==> src/rtl/mem_issue_arbiter_pkg.sv <==
// Shared types and widths for the memory-issue arbiter.
package mem_issue_arbiter_pkg;

  localparam int WARP_ID_W = 3;
  localparam int BACKOFF_W = 5;
  localparam int OUTST_W   = 4;

  typedef enum logic [1:0] {
    ST_RUN   = 2'd0,
    ST_DRAIN = 2'd1,
    ST_DONE  = 2'd2
  } arb_state_e;

endpackage

==> src/rtl/mem_issue_arbiter_rr_picker8.sv <==
// Combinational 8-way round-robin picker: first set request at or after ptr_i.
module rr_picker8
  import mem_issue_arbiter_pkg::*;
(
  input  logic [7:0]           req_i,
  input  logic [WARP_ID_W-1:0] ptr_i,
  output logic [7:0]           onehot_o,
  output logic [WARP_ID_W-1:0] enc_o,
  output logic                 valid_o
);

  // Scan from the farthest offset down so the nearest request to ptr_i wins.
  always_comb begin
    logic [WARP_ID_W-1:0] idx;
    onehot_o = '0;
    enc_o    = '0;
    valid_o  = 1'b0;
    idx      = '0;
    for (int i = 7; i >= 0; i--) begin
      idx = ptr_i + WARP_ID_W'(i);
      if (req_i[idx]) begin
        onehot_o      = '0;
        onehot_o[idx] = 1'b1;
        enc_o         = idx;
        valid_o       = 1'b1;
      end
    end
  end

endmodule

==> src/rtl/mem_issue_arbiter.sv <==
// Memory-issue arbiter: round-robin grant of one warp per cycle into the MEM
// pipe, with an in-flight limit, per-warp replay back-off and a drain handshake.
// Optional performance counters are built when MEM_ARB_PERF_EN is defined.
// NUM_WARPS must not exceed 8 (the picker is 8 wide).
module mem_issue_arbiter
  import mem_issue_arbiter_pkg::*;
#(
  parameter int NUM_WARPS       = 8,
  parameter int MAX_OUTSTANDING = 8,
  parameter int BLOCK_CYCLES    = 16
) (
  input  logic                 clk,
  input  logic                 rst,
  input  logic [NUM_WARPS-1:0] req_valid_i,
  output logic [NUM_WARPS-1:0] grant_o,
  output logic                 grant_valid_o,
  output logic [WARP_ID_W-1:0] grant_warpID_o,
  input  logic                 neg_fb_valid_i,
  input  logic [WARP_ID_W-1:0] neg_fb_warpID_i,
  input  logic                 pos_fb_valid_i,
  input  logic [WARP_ID_W-1:0] pos_fb_warpID_i,
  input  logic                 drain_req_i,
  output logic                 drain_done_o,
  output logic [OUTST_W-1:0]   outstanding_o,
  output logic [NUM_WARPS-1:0] blocked_o
`ifdef MEM_ARB_PERF_EN
  ,
  output logic [31:0]          perf_grant_cnt_o,
  output logic [31:0]          perf_stall_cnt_o
`endif
);

  localparam logic [OUTST_W-1:0]   MAX_OUT_C = OUTST_W'(MAX_OUTSTANDING);
  localparam logic [BACKOFF_W-1:0] BLOCK_C   = BACKOFF_W'(BLOCK_CYCLES);

  arb_state_e             state_q, state_d;
  logic [NUM_WARPS-1:0]   grant_q, grant_d;
  logic                   gvalid_q, gvalid_d;
  logic [WARP_ID_W-1:0]   gid_q, gid_d;
  logic [WARP_ID_W-1:0]   ptr_q, ptr_d;
  logic [OUTST_W-1:0]     out_q, out_d;
  logic                   done_q, done_d;
  logic [BACKOFF_W-1:0]   backoff_q [NUM_WARPS];
  logic [BACKOFF_W-1:0]   backoff_d [NUM_WARPS];

  logic                   issue_ok;
  logic [NUM_WARPS-1:0]   elig;
  logic [7:0]             elig_pad;
  logic [7:0]             pick_onehot;
  logic [WARP_ID_W-1:0]   pick_enc;
  logic                   pick_valid;

  // A warp granted last cycle is masked so its still-high request is not re-granted.
  assign issue_ok = (state_q == ST_RUN) && (out_q < MAX_OUT_C);
  assign elig     = req_valid_i & ~blocked_o & ~grant_q & {NUM_WARPS{issue_ok}};

  // Widen the eligible vector to the fixed 8-bit picker.
  always_comb begin
    elig_pad                = '0;
    elig_pad[NUM_WARPS-1:0] = elig;
  end

  rr_picker8 u_picker (
    .req_i    (elig_pad),
    .ptr_i    (ptr_q),
    .onehot_o (pick_onehot),
    .enc_o    (pick_enc),
    .valid_o  (pick_valid)
  );

  // Per-warp back-off: negative feedback (re)loads, otherwise count down to zero.
  for (genvar gi = 0; gi < NUM_WARPS; gi++) begin : g_backoff
    assign blocked_o[gi] = |backoff_q[gi];

    // Reload wins over decrement, so repeated misses never accumulate.
    always_comb begin
      if (neg_fb_valid_i && (neg_fb_warpID_i == WARP_ID_W'(gi))) begin
        backoff_d[gi] = BLOCK_C;
      end else if (backoff_q[gi] != '0) begin
        backoff_d[gi] = backoff_q[gi] - 1'b1;
      end else begin
        backoff_d[gi] = '0;
      end
    end
  end

  // Grant registers and the round-robin pointer (pointer holds the next start warp).
  always_comb begin
    grant_d  = pick_onehot[NUM_WARPS-1:0];
    gvalid_d = pick_valid;
    gid_d    = pick_valid ? pick_enc : '0;
    ptr_d    = pick_valid ? pick_enc + 1'b1 : ptr_q;
  end

  // In-flight count: grant adds, each feedback subtracts, clamped to [0, MAX].
  always_comb begin
    int sum;
    sum = int'(out_q) + int'(pick_valid) - int'(pos_fb_valid_i) - int'(neg_fb_valid_i);
    if (sum < 0) begin
      out_d = '0;
    end else if (sum > MAX_OUTSTANDING) begin
      out_d = MAX_OUT_C;
    end else begin
      out_d = OUTST_W'(sum);
    end
  end

  // Drain FSM: a completion pulse fires once on entering DONE, which then stays
  // quiet until the drain request is withdrawn.
  always_comb begin
    state_d = state_q;
    done_d  = 1'b0;
    case (state_q)
      ST_RUN: begin
        if (drain_req_i) state_d = ST_DRAIN;
      end
      ST_DRAIN: begin
        if ((out_q == '0) && !gvalid_q) begin
          state_d = ST_DONE;
          done_d  = 1'b1;
        end
      end
      ST_DONE: begin
        if (!drain_req_i) state_d = ST_RUN;
      end
      default: state_d = ST_RUN;
    endcase
  end

  // State registers; reset discards in-flight count, back-offs and pointer.
  always_ff @(posedge clk or negedge rst) begin
    if (!rst) begin
      state_q  <= ST_RUN;
      grant_q  <= '0;
      gvalid_q <= 1'b0;
      gid_q    <= '0;
      ptr_q    <= '0;
      out_q    <= '0;
      done_q   <= 1'b0;
      for (int i = 0; i < NUM_WARPS; i++) backoff_q[i] <= '0;
    end else begin
      state_q  <= state_d;
      grant_q  <= grant_d;
      gvalid_q <= gvalid_d;
      gid_q    <= gid_d;
      ptr_q    <= ptr_d;
      out_q    <= out_d;
      done_q   <= done_d;
      for (int i = 0; i < NUM_WARPS; i++) backoff_q[i] <= backoff_d[i];
    end
  end

  assign grant_o        = grant_q;
  assign grant_valid_o  = gvalid_q;
  assign grant_warpID_o = gid_q;
  assign drain_done_o   = done_q;
  assign outstanding_o  = out_q;

`ifdef MEM_ARB_PERF_EN
  logic [31:0] perf_grant_q, perf_grant_d;
  logic [31:0] perf_stall_q, perf_stall_d;

  // Grant count and stall count (some request pending but nothing picked); both wrap.
  always_comb begin
    perf_grant_d = perf_grant_q + {31'd0, pick_valid};
    perf_stall_d = perf_stall_q + {31'd0, (|req_valid_i) && !pick_valid};
  end

  // Performance counter registers.
  always_ff @(posedge clk or negedge rst) begin
    if (!rst) begin
      perf_grant_q <= '0;
      perf_stall_q <= '0;
    end else begin
      perf_grant_q <= perf_grant_d;
      perf_stall_q <= perf_stall_d;
    end
  end

  assign perf_grant_cnt_o = perf_grant_q;
  assign perf_stall_cnt_o = perf_stall_q;
`endif

endmodule

==> config.mk <==
export PLATFORM = ihp-sg13g2
export DESIGN_NAME = mem_issue_arbiter
export DESIGN_NICKNAME = d
export VERILOG_FILES = /design/src/rtl/mem_issue_arbiter_pkg.sv /design/src/rtl/mem_issue_arbiter_rr_picker8.sv /design/src/rtl/mem_issue_arbiter.sv
export SDC_FILE = /design/constraint.sdc
export NUM_CORES = 1
export LEC_CHECK = 0
export BUFFER_PORTS_ARGS = -buffer_cell sg13g2_buf_2
export CORE_MARGIN = 20
export CORE_UTILIZATION = 35
export DETAILED_ROUTE_END_ITERATION = 16
export PLACE_DENSITY = 0.56
export SYNTH_ARGS = -nofsm -noshare
export SYNTH_HDL_FRONTEND = slang
export SYNTH_HIERARCHICAL = 1
export SYNTH_SLANG_ARGS = --single-unit
==> constraint.sdc <==
create_clock -name clk -period 6.6 [get_ports clk]
set_clock_uncertainty 0.05 [all_clocks]
set_input_delay 0.66 -clock clk [delete_from_list [all_inputs] [get_ports clk]]
set_output_delay 0.66 -clock clk [all_outputs]
set_load 0.05 [all_outputs]
==> run metrics, run 1 <==
status=finished with violations; failing checks=max-fanout violations; Die Wd=between 150 and 200 microns; DR vias=~4,500; pin count of the biggest net entering global routing=17; Core Area=around 0.023 sq mm; max_slew headroom=0.7018; kind of critical path=flip-flop to flip-flop; CP arrival=3.34 ns; # H-tree levels=4; Fmax achieved=between 0.3 and 0.4 GHz; top_reg_cell synth=dfrbpq_1; peak supply drop=~0.0042 V; Routability Congestion=around 0.47; Die H=roughly 190 microns; worst-path fanout max=8; vias in the first global route=4,482; Yosys top cell by area=dfrbpq_1; Root Buffer=buf_8; Final Slew Violations=0; Via density=a little under 7; YS warnings=4; Yosys top cell area share=0.3660; footprint of the multi-input gates=around 0.0047 sq mm; FILL cells=~1,500; Initial Utilization=0.3573; setup bufs post-CTS=0; Final Cycle Share=0.4870; Storage cell area=0.003037 sq mm; CP Launch Type=flip-flop; pwr dens=247.0 mW/mm^2; Ports=44; most common library cells after synthesis=o21ai_1, nor2_1, dfrbpq_1, a21oi_1, nor3_1; CP Capture Type=flip-flop; leakage power=around 910 nW; P&R area growth vs syn=13.45%; worst skew pair latency=0.30 ns; required time of the critical path=roughly 6.7 ns; IO buf count=40; Mean Syn Cell Area=13.97 sq um; hold slack=between 0.2 and 0.25 ns; reg2reg start=backoff_q[20]$_DFF_PN0_; DR iter-0 viols=284; Tmin final=roughly 3.2 ns; Hold Startpoint=state_q[1]$_DFFE_PN0P_; post-route cell area=roughly 0.0094 sq mm; post-cts sizing count=0; share of cells above drive strength 1=0.09445; nets=686; clk sinks=62; Hold Path Class=flip-flop to flip-flop; CTS Hold Bufs=0; setup ws final=~3.4 ns; max-fanout violation count=1; Synth area leaders=dfrbpq_1, o21ai_1, nor2_1; Initial DRT Pass Iterations=4; TritonCTS Buffers=17; total grt overflow=0; top-count cell post-synth=o21ai_1; Netlist cell types=35; Rows=40; hpwl dp=between 10,000 and 15,000 microns; clock buffer depth=2; dpl ws=roughly 3.4 ns; CP Launch Point=backoff_q[20]$_DFF_PN0_; unrepaired setup endpoints after global routing=no; #FFs+latches synth=between 60 and 70; Residual DRC=0; die area=0.03763 sq mm; Final Util=0.4054; Final Hold Viols=0; post-route ant nets=0; initial antenna violation count=0; cell area after synthesis=~0.0083 sq mm; gr usage total=0.06625; CTS tree=done; Routed WL=18,570 microns; first-pass GRT wire length=between 20,000 and 30,000 microns; WL per Instance=roughly 28 microns; cells after synthesis=slightly below 600; clock-pin slew on the worst setup and hold paths=0.03 ns; Syn Nets=between 600 and 700; Worst Max-Slew Pin Slew=0.7478 ns; post-synthesis sequential area ratio=0.3660; ant diodes=0; placed cell areas=about 0.0087 sq mm; final setup violation count=0; Tap Cells=0; maxcap violations=0; Setup TNS=0 ns
==> worst max-delay path, stage by stage, from the launching register on <==
cell	delay, ns
dfrbpq_1	0.21
nor4_1	0.25
nand2b_1	0.17
nor4_1	0.44
buf_1	0.30
mux4_1	0.35
mux2_1	0.21
inv_1	0.12
nand2b_2	0.09
inv_1	0.05
nand3_1	0.15
nand2_2	0.15
a22oi_1	0.22
a21o_1	0.16
and4_1	0.15
==> sequential cells by signal, indices dropped and copies added (netlist names) <==
name            cells
ptr_q               3
state_q             2
grant_warpID_o      3
backoff_q          40
drain_done_o        1
grant_o             8
outstanding_o       4
grant_valid_o       1
==> cells in the final DEF (no fill, tap or decap), types with 2 or more instances in the layout <==
cell type / synthesis / layout
o21ai_1: 70 / 70
nor2_1: 69 / 69
dfrbpq_1: 62 / 62
buf_1: 13 / 51
a21oi_1: 41 / 41
buf_2: 17 / 40
nor3_1: 38 / 38
nand2b_1: 35 / 35
inv_1: 32 / 34
nand2_1: 34 / 34
nor4_1: 19 / 19
a22oi_1: 19 / 19
a21o_1: 18 / 18
nand3_1: 16 / 16
nor2b_1: 16 / 16
mux2_1: 16 / 16
buf_16: 0 / 16
and2_1: 14 / 14
xnor2_1: 13 / 13
xor2_1: 10 / 10
or2_1: 8 / 8
mux4_1: 7 / 7
and3_1: 3 / 3
a221oi_1: 3 / 3
nand4_1: 3 / 3
or3_1: 2 / 2
mux2_2: 2 / 2
==> area by class of cell <==
cell class              instances  share of cell area
clock inverters                 2            0.001156
multi-input cells             463              0.5003
repair buffers                 91             0.07786
clock buffers                  17             0.07959
inverters                      32             0.01850
flip-flops and latches         62              0.3226
==> where the power goes <==
group          total (mW)  internal (mW)  switching [mW]
clock               0.496          0.363           0.132
sequential          0.848          0.757          0.0909
combinational       0.981          0.394           0.587
total                2.33           1.51           0.810
==> metal layers <==
metal	routed length, microns	up-vias	GRT usage
Metal5	13	-	0
Metal1	-	2269	-
Metal3	8185	142	0.1035
Metal4	851	2	0.003602
Metal2	9523	2119	0.1650
==> cell families (layout without fill, tap and decap cells) <==
| logic type | Yosys count | in the layout | share of synthesized area |
|---|---|---|---|
| compound gates | 151 | 151 | 0.1790 |
| xor+xnor | 23 | 23 | 0.04023 |
| buf+inv | 69 | 142 | 0.06647 |
| flops | 62 | 62 | 0.3660 |
| mux | 25 | 25 | 0.07193 |
| simple gates | 264 | 264 | 0.2764 |
==> path summary, 6_finish.rpt <==
kind,slack (ns),cells after the start,to
hold reg to reg,0.23,1,state_q[0]$_DFFE_PN0P_
setup reg to reg,3.39,14,outstanding_o[1]$_DFF_PN0_
setup / recovery,3.39,14,outstanding_o[1]$_DFF_PN0_
min in group asynchronous,0.56,1,backoff_q[28]$_DFF_PN0_
max in group asynchronous,5.18,4,backoff_q[1]$_DFF_PN0_
hold / removal,0.23,1,state_q[0]$_DFFE_PN0P_
==> metrics by stage <==
stage,total power [mW],std cells
after floorplan,1.585,594
after global placement,1.801,648
after detailed placement,1.820,648
after CTS,2.322,667
after global routing,2.449,667
final,2.325,667
Power figures use the tool's default switching activity.
==> run 2, diff against run 1 <==
Settings changed: ABC_AREA set to 1, PLACE_DENSITY 0.56 to 0.58.
Clock period 6.6 ns to 2.85 ns, I/O delays scaled along.
==> run 2 against run 1 <==
  * The flow still finishes with violations (max-fanout violations)
  * Wire length down 20%
  * Die area shrank 7.5%
  * Setup slack got worse by 3.1 ns
  * Via count is 12% lower
  * Count of clock-buffer cells in the layout did not move
  * Synthesized cell count up 0.51%
==> run metrics, run 2 <==
status=finished with violations; failing checks=max-fanout violations; Tap Cells=0 (unchanged); most frequent cells in the layout=nand2_1, inv_1, a21oi_1, dfrbpq_1, nor2_1; DR iter-0 viols=208 (-27%); P&R area growth vs syn=17.65%; clk sinks=62 (unchanged); CP Capture Type=flip-flop; Ports=44 (unchanged); required time of the critical path=2.97 ns (-3.75 ns); top-count cell post-synth=nand2_1; share of cells above drive strength 1=0.1623 (+0.06787); clock-pin slew on the worst setup and hold paths=0.03 ns (about the same); CTS Hold Bufs=0 (unchanged); Final Slew Violations=0 (unchanged); DR vias=3,972 (-12%); dpl cells=669 (+3.2%); FILL cells=1,317 (-11%); Syn Nets=616 (+0.49%); Initial Utilization=0.3586 (+0.001209); Final Util=0.4218 (+0.01644); routed wl Metal4=359 microns (-58%); Initial DRT Pass Iterations=4 (unchanged); setup ws final=0.3036 ns (-3.082 ns); CP Launch Type=flip-flop; max_slew headroom=0.8734 (+0.1716); Die H=186.5 microns (-3.8%); Via density=5.757 (-15%); ant diodes=0 (unchanged); Metal2 WL=8254 microns (-13%); max FFs per register=40 (unchanged); pin count of the biggest net entering global routing=17 (unchanged); initial antenna violation count=0 (unchanged); top_reg_cell synth=dfrbpq_1; die area=0.03480 sq mm (-7.5%); nets=709 (+3.4%); TritonCTS Buffers=17 (unchanged); total grt overflow=0 (unchanged); Yosys top cell area share=0.4042 (+0.03814); Residual DRC=0 (unchanged); Hold Path Class=primary input to flip-flop; IO buf count=40 (unchanged); CP most frequent cell=nand2_1; first-pass GRT wire length=23,960 microns (-16%); post-route ant nets=0 (unchanged); hpwl dp=12,130 microns (-17%); CTS tree=done; #FFs+latches synth=62 (unchanged); crit path max-delay cell type=dfrbpq_1; Setup TNS=0 ns (unchanged); max-fanout violation count=1 (unchanged); fin cells=690 (+3.4%); vias in the first global route=4,017 (-10%); YS warnings=4 (unchanged); Worst Max-Slew Pin Slew=0.3174 ns (-0.4304 ns); Core Area=0.02096 sq mm (-9.8%); Final Cycle Share=0.8935 (+0.4064); Fmax achieved=0.3927 GHz (+26%); Routed WL=14,950 microns (-20%); commonest non-fill, non-tap cell in the layout=nand2_1; footprint of the multi-input gates=0.003861 sq mm (-18%); Die Wd=186.5 microns (-3.8%); Rows=38 (-5.0%); Root Buffer=buf_8; slowest stage delay, CP=0.20 ns (-0.24 ns); most common library cells after synthesis=nand2_1, inv_1, a21oi_1, dfrbpq_1, nor2_1; Routability Congestion=0.4575 (-1.8%); Netlist cell types=28 (-20%); Metal3 WL=6331 microns (-23%); cells after synthesis=597 (+0.51%); # H-tree levels=4 (unchanged); CP arrival=2.66 ns (-0.68 ns); Mean Syn Cell Area=12.59 sq um (-9.9%); WL per Instance=21.66 microns (-22%); cell area after synthesis=0.007515 sq mm (-9.4%); post-synthesis sequential area ratio=0.4042 (+0.03814); Yosys top cell by area=dfrbpq_1; clock buffer depth=2 (unchanged); gr usage total=0.05983 (-0.006415); Storage cell area=0.003037 sq mm (unchanged); Final Hold Viols=0 (unchanged); dpl ws=0.1244 ns (-3.239 ns); Synth area leaders=dfrbpq_1, nand2_1, a21oi_1; Tmin final=2.546 ns (-0.6680 ns); kind of critical path=flip-flop to flip-flop; worst-path fanout max=5 (-3); worst skew pair latency=0.29 ns (about the same); final setup violation count=0 (unchanged); Most flops, register=backoff_q; maxcap violations=0 (unchanged)
run 2: area by class of cell:
| cell class | instances | share of cell area |
|---|---|---|
| Sequential cell | 62 | 0.3435 |
| Clock buffer | 17 | 0.08475 |
| Multi-Input combinational cell | 437 | 0.4367 |
| Inverter | 89 | 0.05705 |
| Timing Repair Buffer | 83 | 0.07675 |
| Clock inverter | 2 | 0.001231 |
run 2: critical path, delay by kind of cell (launching register included):
family | cells | cell delay [ns]
buffers and inverters | 5 | 0.32
and+or+nand+nor | 23 | 1.85
DFF | 1 | 0.20
run 2: what timing repair did:
action                                  CTS  global route
setup buffers                             0             2
gates resized for setup                   0            14
endpoints found under the setup margin    0             7
endpoints found under the hold margin     0             0
run 2: final timing paths:
kind / from / endpoint / slack [ns] / cells after the start
max: backoff_q[30]$_DFF_PN0_ / outstanding_o[1]$_DFF_PN0_ / 0.30 / 28
min: drain_req_i / state_q[1]$_DFFE_PN0P_ / 0.14 / 2
max reg2reg: backoff_q[30]$_DFF_PN0_ / outstanding_o[1]$_DFF_PN0_ / 0.30 / 28
min reg2reg: backoff_q[0]$_DFF_PN0_ / backoff_q[0]$_DFF_PN0_ / 0.22 / 1
max in group asynchronous: rst / backoff_q[0]$_DFF_PN0_ / 1.76 / 4
min in group asynchronous: rst / backoff_q[18]$_DFF_PN0_ / 0.19 / 1
run 2: through the flow:
step	instance area, sq um	hold slack [ns]
6_report	8842	0.1398
5_1_grt	8842	0.1360
4_1_cts	8716	0.1327
3_5_place_dp	7956	0.2114
3_3_place_gp	7956	0.2071
2_1_floorplan	7515	0.1952
run 2: routing by layer:
layer	share of wire	global-route usage
Metal3	0.42	0.09365
Metal5	0	0
Metal4	0.024	0
Metal2	0.55	0.1522
run 2: logic make-up after synthesis:
group | Yosys count | synth area share
and+or+nand+nor | 326 | 0.3564
buffers and inverters | 98 | 0.09633
DFF | 62 | 0.4042
xor gates and xnor gates | 9 | 0.01738
AOI/OAI and AO/OA | 102 | 0.1258
Power of run 2 is not shown: default switching activity piles up to over one toggle a cycle in this logic, so the estimate is an artifact.
